**config.mk**
```make
export PLATFORM = ihp-sg13g2
export DESIGN_NAME = mem_access_ctrl
export DESIGN_NICKNAME = d
export VERILOG_FILES = /design/src/rtl/mem_access_ctrl.sv
export SDC_FILE = /design/constraint.sdc
export NUM_CORES = 1
export LEC_CHECK = 0
export BUFFER_PORTS_ARGS = -buffer_cell sg13g2_buf_2
export CAP_MARGIN = 20
export CORE_ASPECT_RATIO = 0.75
export CORE_UTILIZATION = 45
export DETAILED_ROUTE_END_ITERATION = 7
export PLACE_DENSITY_LB_ADDON = 0.08
export SLEW_MARGIN = 20
export SYNTH_ARGS = -nofsm -noshare
export SYNTH_HDL_FRONTEND = slang
export SYNTH_SLANG_ARGS = --single-unit
```
**constraint.sdc**
```tcl
create_clock -name clk -period 3.02 [get_ports clk]
set_input_delay 0.151 -clock clk [delete_from_list [all_inputs] [get_ports clk]]
set_output_delay 0.151 -clock clk [all_outputs]
set_load 0.05 [all_outputs]
```
**src/rtl/mem_access_ctrl.sv**
```systemverilog
// MEM-stage load/store controller: builds byte enables and replicated store data for the BRAM,
// stalls the pipeline across the BRAM read latency and extends load data for MEM/WB.
//
// state | meaning
// IDLE  | accept request; stores complete here, loads launch the read
// WAIT  | read in flight, counting down remaining latency
// DONE  | BRAM data valid; extract, extend and present to MEM/WB
module mem_access_ctrl #(
    parameter int ADDR_W   = 10,
    parameter int READ_LAT = 1
) (
    input  logic              clk,
    input  logic              reset,
    input  logic              mem_read,
    input  logic              mem_write,
    input  logic [1:0]        mem_size,
    input  logic              mem_unsigned,
    input  logic [31:0]       addr,
    input  logic [31:0]       wdata,
    output logic [ADDR_W-1:0] ram_addr,
    output logic [3:0]        ram_we,
    output logic [31:0]       ram_din,
    input  logic [31:0]       ram_dout,
    output logic              stall_out,
    output logic [31:0]       rdata_out,
    output logic              rdata_valid,
    output logic              misaligned
);

    typedef enum logic [1:0] {S_IDLE, S_WAIT, S_DONE} state_t;

    localparam logic [1:0] CNT_INIT = 2'(READ_LAT - 1);

    state_t              r_state, w_state_nxt;
    logic [1:0]          r_cnt, w_cnt_nxt;
    logic [1:0]          r_lane, w_lane_nxt;
    logic [1:0]          r_size, w_size_nxt;
    logic                r_uns, w_uns_nxt;
    logic [ADDR_W-1:0]   r_waddr, w_waddr_nxt;
    logic [31:0]         r_hold, w_hold_nxt;

    logic                w_misal;
    logic [7:0]          w_byte;
    logic [15:0]         w_half;
    logic [31:0]         w_ext;
    logic                w_unused_addr;

    assign w_unused_addr = ^addr[31:ADDR_W+2];

    assign w_misal = (mem_read || mem_write) &&
                     (((mem_size == 2'b01) && addr[0]) ||
                      (mem_size[1] && (addr[1:0] != 2'b00)));

    // Extraction always uses the lane/size latched when the load was launched.
    assign w_byte = ram_dout[{r_lane, 3'b000} +: 8];
    assign w_half = ram_dout[{r_lane[1], 4'b0000} +: 16];

    always_comb begin
        w_ext = ram_dout;
        case (r_size)
            2'b00:   w_ext = {{24{~r_uns & w_byte[7]}}, w_byte};
            2'b01:   w_ext = {{16{~r_uns & w_half[15]}}, w_half};
            default: w_ext = ram_dout;
        endcase
    end

    always_comb begin
        w_state_nxt = r_state;
        w_cnt_nxt   = r_cnt;
        w_lane_nxt  = r_lane;
        w_size_nxt  = r_size;
        w_uns_nxt   = r_uns;
        w_waddr_nxt = r_waddr;
        w_hold_nxt  = r_hold;
        ram_addr    = addr[ADDR_W+1:2];
        ram_we      = 4'b0000;
        ram_din     = wdata;
        stall_out   = 1'b0;
        rdata_out   = r_hold;
        rdata_valid = 1'b0;
        misaligned  = 1'b0;

        case (r_state)
            S_IDLE: begin
                misaligned = w_misal;
                if (!w_misal) begin
                    if (mem_read) begin
                        stall_out   = 1'b1;
                        w_lane_nxt  = addr[1:0];
                        w_size_nxt  = mem_size;
                        w_uns_nxt   = mem_unsigned;
                        w_waddr_nxt = addr[ADDR_W+1:2];
                        w_cnt_nxt   = CNT_INIT;
                        w_state_nxt = (READ_LAT > 1) ? S_WAIT : S_DONE;
                    end else if (mem_write) begin
                        case (mem_size)
                            2'b00: begin
                                ram_we  = 4'b0001 << addr[1:0];
                                ram_din = {4{wdata[7:0]}};
                            end
                            2'b01: begin
                                ram_we  = addr[1] ? 4'b1100 : 4'b0011;
                                ram_din = {2{wdata[15:0]}};
                            end
                            default: begin
                                ram_we  = 4'b1111;
                                ram_din = wdata;
                            end
                        endcase
                    end
                end
            end
            S_WAIT: begin
                ram_addr  = r_waddr;
                stall_out = 1'b1;
                w_cnt_nxt = r_cnt - 2'd1;
                if (r_cnt <= 2'd1) begin
                    w_state_nxt = S_DONE;
                end
            end
            S_DONE: begin
                ram_addr    = r_waddr;
                rdata_valid = 1'b1;
                rdata_out   = w_ext;
                w_hold_nxt  = w_ext;
                w_state_nxt = S_IDLE;
            end
            default: begin
                w_state_nxt = S_IDLE;
            end
        endcase

        // Reset is synchronous, so mask outputs during the reset cycle itself.
        if (reset) begin
            ram_we      = 4'b0000;
            stall_out   = 1'b0;
            misaligned  = 1'b0;
            rdata_valid = 1'b0;
            rdata_out   = 32'h0;
        end
    end

    always_ff @(posedge clk) begin
        if (reset) begin
            r_state <= S_IDLE;
            r_cnt   <= 2'd0;
            r_lane  <= 2'd0;
            r_size  <= 2'd0;
            r_uns   <= 1'b0;
            r_waddr <= '0;
            r_hold  <= 32'h0;
        end else begin
            r_state <= w_state_nxt;
            r_cnt   <= w_cnt_nxt;
            r_lane  <= w_lane_nxt;
            r_size  <= w_size_nxt;
            r_uns   <= w_uns_nxt;
            r_waddr <= w_waddr_nxt;
            r_hold  <= w_hold_nxt;
        end
    end

endmodule
```
* Word level (Yosys, flattened, before mapping)
Cells that the tools add are included.
** Storage, ports and cells
- Input bits :: 103
- Register bits after elaboration :: 51
- Output and inout port bits :: 81
- Word-level logic and storage cells :: 68
** Cells by class
- Equality and inequality tests :: 7
- Reduce and logical (&&, ||, !) cells :: 14
- Magnitude comparators :: 1
- Multiplexer cells :: 31
- $add $sub $neg :: 1
- Shift operators :: 3
- Bitwise logic cells :: 4
** Operators with widths (number)
- 32-bit two-way mux :: 6
- 32-bit one-hot mux with 2 select lines :: 2
- 32-bit by 6-bit variable part select with 16-bit output :: 1
- 32-bit by 6-bit variable part select with 8-bit output :: 1
- 4-bit two-way mux :: 6
- 10-bit two-way mux :: 1
- 2-bit two-way mux :: 5
- 3-bit AND reduction :: 3
- 2-bit one-hot mux with 2 select lines :: 2
- 4-bit one-hot mux with 2 select lines :: 1
- 1-bit two-way mux :: 7
- 2-bit by 1-bit equality test with 1-bit output (second input constant) :: 3
- 2-bit logical NOT :: 3
- 2-bit != test (second input constant) :: 3
- 2-bit nonzero test :: 2
- 1-bit by 2-bit left shift with 4-bit output (first input constant) :: 1
- 1-bit logical AND :: 3
- 1-bit AND :: 2
- 2-bit equality test (second input constant) :: 1
- 2-bit by 1-bit <= comparator with 1-bit output (second input constant) :: 1
- 1-bit logical OR :: 2
- 1-bit inverter :: 2
- 1-bit one-hot mux with 2 select lines :: 1
- 2-bit OR reduction :: 1
- 2-bit by 1-bit subtractor with 2-bit output (second input constant) :: 1

* Longest topological paths before layout
Gate-level depths: netlist (run 1).
- Depth in word-level cells :: 7
- Mapped depth :: 7
- Gate-level depth less buffers :: 4

* Least setup slack after synthesis (run 1)
No wires, ideal clock.
- Kind :: flip-flop to flip-flop
- From :: reg r_size[1]
- To :: reg r_hold[15]
- Arrival :: 1.174 ns
- Setup slack :: 1.592 ns
- Clock period less this slack :: 1.428 ns
- Library setup time :: 0.254 ns
- Buffers on the path :: 2
- Data required time :: 2.766 ns
- Stages on the path, launching flop included :: 7
- Cells stage by stage :: dfrbpq_1 buf_2 nor2_1 and3_1 o21ai_1 buf_1 a21oi_1
** Between the ends
- Cells in the longest elaborated chain, start to end :: 4
- Elaborated cells between the ends (all ways) :: 5
- Those cells by class :: eq/ne (1); mux (3); reduce/logical (1)
** RTL lines
- from (decl) :: RTL line 37 : logic [1:0] r_size, w_size_nxt;
- from (signal assigned) :: RTL line 156 : r_size <= w_size_nxt;
- 2-bit by 1-bit equality test with 1-bit output or 2-bit logical NOT (tied branches) :: RTL line 60 : case (r_size)
- 32-bit one-hot mux with 2 select lines * :: RTL line 60
- 32-bit two-way mux * (2 in a row)
- net rdata_out[15] :: RTL line 25 : output logic [31:0] rdata_out,
- to (signal assigned) :: RTL line 159 : r_hold <= w_hold_nxt;
- to (decl) :: RTL line 40 : logic [31:0] r_hold, w_hold_nxt;
The timed path passes the listed nets; every way through them passes the cells marked *.
A chain may end at the register's enable or synchronous reset.

* Worst setup path in the final report (run 1)
- From :: reg r_lane[1]
- To :: out rdata_out[26]
** Between the ends
- Cells in the longest elaborated chain, start to end :: 5
- Elaborated cells between the ends (all ways) :: 7
- Those cells by class :: shift (2); mux (3); bitwise (2)
** RTL lines
- from (decl) :: RTL line 36 : logic [1:0] r_lane, w_lane_nxt;
- from (signal assigned) :: RTL line 155 : r_lane <= w_lane_nxt;
- 32-bit by 6-bit variable part select with 16-bit output or 32-bit by 6-bit variable part select with 8-bit output (tied branches) :: RTL line 56, 55
- 1-bit AND, on equally long branches :: RTL line 62, 61
- 32-bit one-hot mux with 2 select lines * :: RTL line 60
- 32-bit two-way mux *
- 32-bit two-way mux * :: RTL line 134 : if (reset) begin
- to (decl) :: RTL line 25
Mark *: on every way between the ends. The rest lies on a longest branch, timed or not.

==> flow_summary.yaml, run 1 <==
critical_path:
  cp_max_fo: 8
  r2r-end: "r_hold[26]$_DFF_P_"
  worst-endpoint-required_ps: 2870
  crit_chain: "buf_1, nand2b_1, a21oi_1, o21ai_1, buf_1, buf_1, a21oi_1, buf_2"
  r2r_cells: 7
  reg2reg_slack_ps: 1360
  startpoint_type: "flip-flop"
  cp.arrival_ps: 1920
  end_kind: "output pin"
  crit_type: "flip-flop to output pin"
  r2r-start: "r_lane[1]$_SDFFE_PP0P_"
  path_common_cell: "buf_1"
  crit_slowest_cell: "dfrbpq_1"
  max_stage_delay_ps: 270
sta:
  hold_viol_final: 0
  slew_violations: 0
  setup_viol: 0
  fin_tns_setup_ps: 0
  skew_ps: 4.77
  slew_headroom_pct: 78.8
  worst_pin_slew_ps: 532
  fmax_mhz: 484
  rsz0062_at_grt: "no"
  drv_fanout: 0
  period_needed_ps: 2070
  period_share_pct: 68.4
detailed_routing:
  drc_errors: 0
  vias: 3233
  drt_iter0_markers: 229
  via_per_inst: 5.54
  drt_wl_total_mm: 15.2
  ant_nets: 0
  wire_per_inst_um: 26.0
  dr.pass1.iters: 4
die:
  fp.dieArea_um2: 22200
  die_x_um: 166
  coreArea_um2: 12400
  pin_count: 184
  start_util_pct: 47.1
  rows: 25
  nWellTaps: 0
  dieHeight_um: 134
global_route:
  global_route.overflow_total: 0
  grt_usage_pct: 9.11
  grt_util_metal4_pct: 0
  grt_pass1_wl_mm: 22.8
  grt_max_degree: 9
  grt_pass1_vias: 3399
  antenna_found_initial: 0
  metal2_usage_pct: 22.1
  top_usage_layer: "Metal2"
  grtUsagemetal3_pct: 15.2
clock_tree:
  cts_sinks: 48
  h-tree-depth: 3
  cts_buffer_depth: 2
  insertion_delay_ps: 230
  cts_buffers: 9
  cts-root-buf: "buf_4"
  clk_pin_slew_worst_paths_ps: 50
  post_cts_resized: 0
  cts_setup_buffers: 0
  cts_hold_buf: 0
  cts_tree: "built"
yosys:
  yosysSeqAreaShare_pct: 40.3
  synth_comb_area_leader: "compound AO/OA/AOI/OAI gates"
  post_synth_mux_area_share_pct: 17.7
  synth-simple-area-share_pct: 14.6
  synth_xor_area_share_pct: 0
  syn_avg_cell_area_um2: 15.7
  synth-compound-area-share_pct: 20.7
  synth-seq-cells: 48
  synthDistinctLibCells: 26
  synth_top_flop_cell: "dfrbpq_1"
  syn-cell-area_um2: 5830
  syn_inst: 372
  yosysWarnings: 1
power_and_ir_drop:
  p_leak_nw: 333
  peakVddDrop_v: 0.00276
  power_density_nw_per_um2: 198
place:
  io_buffers: 163
  place.gp.congestion: 0.615
  dp_hpwl_mm: 12.9
finish:
  n_antenna_cell: 0
  utilization_pct: 62.0
  mostFrequentLayoutCells: "163 x buf_2, 68 x a21oi_1, 57 x mux2_1"
  final_nets: 689
  final_common_cell: "buf_2"
  layout-drive-gt1-share_pct: 30.1
  area_delta_synth_final_pct: 31.6
min_path:
  hold_path_class: "primary input to flip-flop"
  hp-start: "mem_unsigned"
  min_to: "r_uns$_SDFFE_PP0P_"
  hold_path_depth: 3
flow_run:
  max-cap-violations: 0
outcome:
  status: "complete, no violations"
[Yosys cell counts (2+ instances only)]
cell | instances | area share, %
a21oi_1 | 68 | 11
buf_8 | 3 | 1.2
nor2b_1 | 17 | 2.6
buf_1 | 35 | 4.4
a221oi_1 | 8 | 2.0
a21o_1 | 8 | 1.7
o21ai_1 | 38 | 5.9
nor2_1 | 7 | 0.87
nand3_1 | 21 | 3.3
mux2_1 | 57 | 18
inv_1 | 6 | 0.56
nand2_1 | 33 | 4.1
dfrbpq_1 | 48 | 40
buf_2 | 3 | 0.47
and3_1 | 4 | 0.87
nand2b_1 | 5 | 0.78
nor4_2 | 2 | 0.75
[metrics by stage]
step | worst slack [ps] | cell area, um2 | hold slack [ps] | total power, mW | instances
global route | 811 | 7680 | 75.5 | 1.58 | 584
floorplan | 1590 | 6170 | 257 | 1.17 | 419
finish | 953 | 7680 | 95.1 | 1.52 | 584
CTS | 971 | 7680 | 81.7 | 1.53 | 584
detailed placement | 1240 | 7550 | 293 | 1.29 | 575
global placement | 1240 | 7550 | 288 | 1.28 | 575
[layer usage]
| metal | vias up | wire length, um |
|---|---|---|
| Metal5 | - | 0 |
| Metal4 | 0 | 315 |
| Metal3 | 69 | 7060 |
| Metal2 | 1429 | 7790 |
| Metal1 | 1735 | - |
[layout make-up]
class	instances	area, um2
sequential	48	2350
fill	695	4710
multi-input combinational	276	3090
inverter	6	32.7
timing repair buffer	197	1730
tie	48	348
clock buffer	9	131
[worst max-delay path, delay by kind of cell (launching register included)]
kind / cells / cell delay (ps)
flip-flops: 1 / 270
AO/OA/AOI/OAI: 3 / 470
buffers and inverters: 4 / 810
AND/OR/NAND/NOR: 1 / 130
[state kept, by name, summed over array words and instances (netlist names)]
register	count
r_waddr	10
r_uns	1
r_size	2
r_state	1
r_lane	2
r_hold	32
[logic make-up after synthesis]
group | Yosys count
muxes | 57
DFF | 48
buffers and inverters | 47
and+or+nand+nor | 95
AOI/OAI and AO/OA | 124
other | 1
[worst max path at each step]
| stage | from | to | slack (ps) | cells past startpoint |
|---|---|---|---|---|
| floorplan | r_size[1]$_SDFFE_PP0P_ | r_hold[15]$_DFF_P_ | 1590 | 6 |
| global placement | r_lane[1]$_SDFFE_PP0P_ | rdata_out[26] | 1240 | 8 |
| detailed placement | r_lane[1]$_SDFFE_PP0P_ | rdata_out[26] | 1240 | 8 |
| CTS | r_lane[1]$_SDFFE_PP0P_ | rdata_out[26] | 970 | 8 |
| global route | r_lane[1]$_SDFFE_PP0P_ | rdata_out[24] | 810 | 8 |
| finish | r_lane[1]$_SDFFE_PP0P_ | rdata_out[26] | 950 | 8 |
[report_power, final]
| group | internal, mW | switching [mW] |
|---|---|---|
| registers | 0.901 | 0.00940 |
| clock network | 0.110 | 0.132 |
| logic | 0.130 | 0.236 |
| total | 1.14 | 0.377 |
Note: power is estimated with default switching activity, not from simulation.
==> run 2: changes to the inputs <==
clock period = 2 ns   (was 3.02 ns; I/O delays follow)
==> flow_summary.yaml, run 2 (synthesis gave the netlist of run 1 again) <==
detailed_routing:
  via_per_inst: 5.52
  drt_wl_total_mm: 15.7
  drc_errors: 0
  vias: 3256
  dr.pass1.iters: 4
  ant_nets: 0
  wire_per_inst_um: 26.6
  drt_iter0_markers: 177
power_and_ir_drop:
  p_leak_nw: 327
  peakVddDrop_v: 0.00703
  p_clk_share_pct: 16.3
  switchingPower_uw: 585
  p_int_mw: 1.73
  netSwitchingFraction_pct: 25.3
  pwr-share-comb_pct: 24.4
  power_frac_seq_pct: 59.3
  power_density_nw_per_um2: 299
place:
  place.gp.congestion: 0.611
  io_buffers: 163
  dp_hpwl_mm: 13.2
  dpl_cell_area_um2: 7590
clock_tree:
  cts_tree: "built"
  insertion_delay_ps: 240
  clk_pin_slew_worst_paths_ps: 50
  cts-root-buf: "buf_4"
  cts_sinks: 48
  cts_buffer_depth: 2
  cts_buffers: 9
  cts_hold_buf: 0
  h-tree-depth: 3
die:
  dieHeight_um: 134
  rows: 25
  coreArea_um2: 12400
  pin_count: 184
  fp.dieArea_um2: 22200
  nWellTaps: 0
  start_util_pct: 47.1
  die_x_um: 166
min_path:
  min_to: "r_waddr[6]$_SDFFE_PP0P_"
  hold_path_depth: 2
  hold_path_class: "primary input to flip-flop"
  hp-start: "reset"
sta:
  period_needed_ps: 1710
  slew_violations: 0
  rsz0062_at_grt: "no"
  fin_tns_setup_ps: 0
  worst_pin_slew_ps: 536
  setup_viol: 0
  slew_headroom_pct: 78.6
  drv_fanout: 0
  hold_viol_final: 0
  skew_ps: 8.83
  fmax_mhz: 586
  period_share_pct: 85.3
finish:
  n_antenna_cell: 0
  largest_reg_flops: 32
  final_nets: 695
  layout-drive-gt1-share_pct: 30.3
  stdcell_area_um2: 7740
  final_common_cell: "buf_2"
  largest-register: "r_hold"
  mostFrequentLayoutCells: "165 x buf_2, 68 x a21oi_1, 57 x mux2_1"
  largest_registers: "r_hold (32), r_waddr (10)"
  area_delta_synth_final_pct: 32.7
critical_path:
  end_kind: "output pin"
  cp_max_fo: 8
  r2r-start: "r_lane[1]$_SDFFE_PP0P_"
  r2r-end: "r_hold[12]$_DFF_P_"
  crit_slowest_cell: "o21ai_1"
  startpoint_type: "flip-flop"
  max_stage_delay_ps: 350
  r2r_cells: 5
  crit_chain: "buf_2, nand2b_1, a21oi_1, o21ai_1, a21oi_1, buf_2"
  worst-endpoint-required_ps: 1900
  cp.arrival_ps: 1610
  reg2reg_slack_ps: 650
  crit_type: "flip-flop to output pin"
flow_run:
  max-cap-violations: 0
global_route:
  grt_pass1_wl_mm: 23.3
  global_route.overflow_total: 0
  grt_pass1_vias: 3466
  grt_usage_pct: 9.35
  antenna_found_initial: 0
  grt_max_degree: 9
outcome:
  status: "complete, no violations"
-- run 2: cell types whose count changed in the layout (fill, tap and decap cells not counted) --
cell	change
buf_8	+1
buf_1	+3
buf_2	+2
-- run 2: worst max path at each step --
stage,start,endpoint,slack [ps]
detailed placement,r_lane[1]$_SDFFE_PP0P_,rdata_out[21],410
global placement,r_lane[1]$_SDFFE_PP0P_,rdata_out[22],420
finish,r_lane[1]$_SDFFE_PP0P_,rdata_out[12],290
global route,r_lane[1]$_SDFFE_PP0P_,rdata_out[12],70
CTS,r_lane[1]$_SDFFE_PP0P_,rdata_out[21],150
floorplan,r_size[1]$_SDFFE_PP0P_,r_hold[15]$_DFF_P_,570
-- run 2: stage by stage --
step	power (mW)	instances	hold WS, ps	util (%)	worst slack [ps]
after floorplan	1.76	419	206	-	572
after detailed placement	1.95	579	281	61.3	412
after CTS	2.32	588	32.1	62.4	146
after global placement	1.94	579	276	61.3	420
final	2.32	590	38.6	62.5	293
after global routing	2.40	590	27.2	62.5	70.4
-- run 2: area by class of cell --
type,instances,area (um2)
clock buffer,9,131
fill,690,4640
inverter,6,32.7
multi-input combinational,276,3090
sequential,48,2350
tie,48,348
timing repair buffer,203,1790
-- run 2: timing repair --
| item | CTS | global route |
|---|---|---|
| setup buffers | 0 | 2 |
| endpoints found under the setup margin | 0 | 2 |
| gates resized for setup | 0 | 0 |
-- run 2: layer usage --
| metal | track usage [%] | up-vias | wire, um |
|---|---|---|---|
| Metal3 | 15.5 | 66 | 7270 |
| Metal4 | 0.695 | 0 | 465 |
| Metal5 | 0 | - | 0 |
| Metal1 | - | 1744 | - |
| Metal2 | 22.1 | 1446 | 7940 |
-- run 2: critical path: cells and delay by family, from the launching register on --
| family | cells | cell delay, ps |
|---|---|---|
| AO/OA/AOI/OAI | 3 | 630 |
| buffers and inverters | 2 | 350 |
| flip-flops | 1 | 280 |
| AND/OR/NAND/NOR | 1 | 110 |
-- run 2: power by group through the flow --
stage	clock network, mW	logic, mW	registers, mW
2_1_floorplan	0	0.376	1.39
3_3_place_gp	0	0.552	1.39
3_5_place_dp	0	0.561	1.39
4_1_cts	0.385	0.562	1.37
5_1_grt	0.421	0.606	1.38
6_report	0.377	0.564	1.37
==> run 3: changes to the inputs <==
ABC_AREA = 1   (was unset)
==> flow_summary.yaml, run 3 <==
outcome:
  status: "complete, no violations"
yosys:
  syn_inst: 414
  synth_top_area_share_pct: 41.7
  yosysTopAreaCell: "dfrbpq_1"
  yosysMostFrequentCell: "o21ai_1"
  synthTopCellsByCount: "83 x o21ai_1, 68 x a21oi_1, 51 x nand2_1"
  synth_top_flop_cell: "dfrbpq_1"
  synth-seq-cells: 48
  ys_top_cells_by_area: "dfrbpq_1 42%, o21ai_1 13%, a21oi_1 11%"
  yosysSeqAreaShare_pct: 41.7
  syn_avg_cell_area_um2: 13.6
  yosysWarnings: 1
  syn-cell-area_um2: 5640
  synthDistinctLibCells: 22
power_and_ir_drop:
  power_density_nw_per_um2: 315
  p_leak_nw: 319
  peakVddDrop_v: 0.0135
detailed_routing:
  drt_wl_total_mm: 15.5
  dr.pass1.iters: 4
  wl_metal3_mm: 7.28
  ant_nets: 0
  drc_errors: 0
  via_per_inst: 5.42
  wl_metal2_mm: 7.86
  metal4_length_um: 380
  drt_iter0_markers: 164
  vias: 3462
  wire_per_inst_um: 24.3
clock_tree:
  clk_pin_slew_worst_paths_ps: 50
  cts-root-buf: "buf_4"
  insertion_delay_ps: 230
  h-tree-depth: 3
  cts_buffer_depth: 2
  cts_hold_buf: 0
  post_cts_resized: 0
  cts_setup_buffers: 0
  cts_tree: "built"
  cts_sinks: 48
  cts_buffers: 9
global_route:
  metal2_usage_pct: 22.6
  grt_max_degree: 9
  grt_util_metal4_pct: 0
  global_route.overflow_total: 0
  grt_pass1_vias: 3550
  antenna_found_initial: 0
  top_usage_layer: "Metal2"
  grt_pass1_wl_mm: 23.4
  grt_usage_pct: 9.52
  grtUsagemetal3_pct: 16.1
finish:
  largest_registers: "r_hold (32), r_waddr (10)"
  fillers: 704
  n_antenna_cell: 0
  final_nets: 744
  final_common_cell: "buf_2"
  largest_reg_flops: 32
  largest-register: "r_hold"
  layout-drive-gt1-share_pct: 30.0
  mostFrequentLayoutCells: "163 x buf_2, 83 x o21ai_1, 68 x a21oi_1"
  utilization_pct: 62.5
  area_delta_synth_final_pct: 34.5
sta:
  fin_tns_setup_ps: 0
  skew_ps: 7.55
  slew_headroom_pct: 86.7
  drv_fanout: 0
  setup_viol: 0
  worst_pin_slew_ps: 333
  slew_violations: 0
  period_share_pct: 83.5
  period_needed_ps: 1670
  hold_viol_final: 0
  fmax_mhz: 599
  rsz0062_at_grt: "no"
die:
  fp.dieArea_um2: 21700
  die_x_um: 164
  nWellTaps: 0
  dieHeight_um: 132
  start_util_pct: 46.4
  pin_count: 184
  rows: 25
  coreArea_um2: 12200
critical_path:
  end_kind: "output pin"
  worst-endpoint-required_ps: 1900
  startpoint_type: "flip-flop"
  max_stage_delay_ps: 230
  reg2reg_slack_ps: 700
  crit_chain: "buf_1, buf_1, buf_1, mux2_1, a22oi_1, a21oi_1, buf_2"
  crit_slowest_cell: "dfrbpq_1"
  cp_max_fo: 8
  crit_type: "flip-flop to output pin"
  cp.arrival_ps: 1570
  path_common_cell: "buf_1"
flow_run:
  max-cap-violations: 0
place:
  dp_hpwl_mm: 13.1
  place.gp.congestion: 0.617
  io_buffers: 163
min_path:
  hold_path_class: "primary input to flip-flop"
## run 3: cell types whose count changed after synthesis, sizes merged, moves of 8 or more
cell    before  now
o21ai       38   83
mux2        57   17
nor2         7   40
inv          6   37
nand2       33   54
nand3       21    4
nor2b       17    0
nor3         2   19
a21o         8    0
a221oi       8    0
buf         41   33
## run 3: where the power goes
| part | switching [mW] | internal (mW) |
|---|---|---|
| Combinational | 0.427 | 0.192 |
| Clock | 0.209 | 0.166 |
| Sequential | 0.0201 | 1.38 |
| Total | 0.656 | 1.74 |
## run 3: layer usage
metal,vias to the layer above,share of wire [%]
Metal5,-,0
Metal4,0,2.4
Metal3,73,47
Metal2,1554,51
Metal1,1835,-
## run 3: cell type report
type / instances / area [um2] / share of cell area [%]
Clock buffer: 9 / 131 / 1.72
Inverter: 37 / 220 / 2.89
Timing Repair Buffer: 202 / 1760 / 23.2
Sequential cell: 48 / 2350 / 31.0
Multi-Input combinational cell: 295 / 2780 / 36.6
Tie cell: 48 / 348 / 4.59
## run 3: worst paths after layout
kind,start,endpoint,cells after the start
max,r_lane[1]$_SDFFE_PP0P_,rdata_out[4],7
min,addr[8],r_waddr[6]$_SDFFE_PP0P_,3
max reg2reg,r_lane[1]$_SDFFE_PP0P_,r_hold[4]$_DFF_P_,6
min reg2reg,r_waddr[6]$_SDFFE_PP0P_,r_waddr[6]$_SDFFE_PP0P_,2
## run 3: logic make-up after synthesis
logic type | after synthesis | share of synthesized area [%]
AO/OA/AOI/OAI | 159 | 25.8
multiplexers | 17 | 5.46
flip-flops | 48 | 41.7
other | 1 | 0.129
buffers and inverters | 70 | 8.94
AND/OR/NAND/NOR | 119 | 18.0
## run 3: stage by stage
| step | hold slack (ps) | area (um2) | std cells | worst slack (ps) | power, mW |
|---|---|---|---|---|---|
| floorplan | 223 | 5990 | 461 | 633 | 1.83 |
| finish | 67.8 | 7590 | 639 | 331 | 2.39 |
| CTS | 59.9 | 7590 | 639 | 301 | 2.40 |
| detailed placement | 301 | 7460 | 630 | 565 | 2.03 |
| global route | 55.8 | 7590 | 639 | 157 | 2.49 |
| global placement | 295 | 7460 | 630 | 624 | 2.02 |
## run 3: critical path: cells and delay by family (launching register included)
family | cells | cell delay [ps]
buffers and inverters | 4 | 700
flip-flops | 1 | 230
multiplexers | 1 | 210
AO/OA/AOI/OAI | 2 | 190
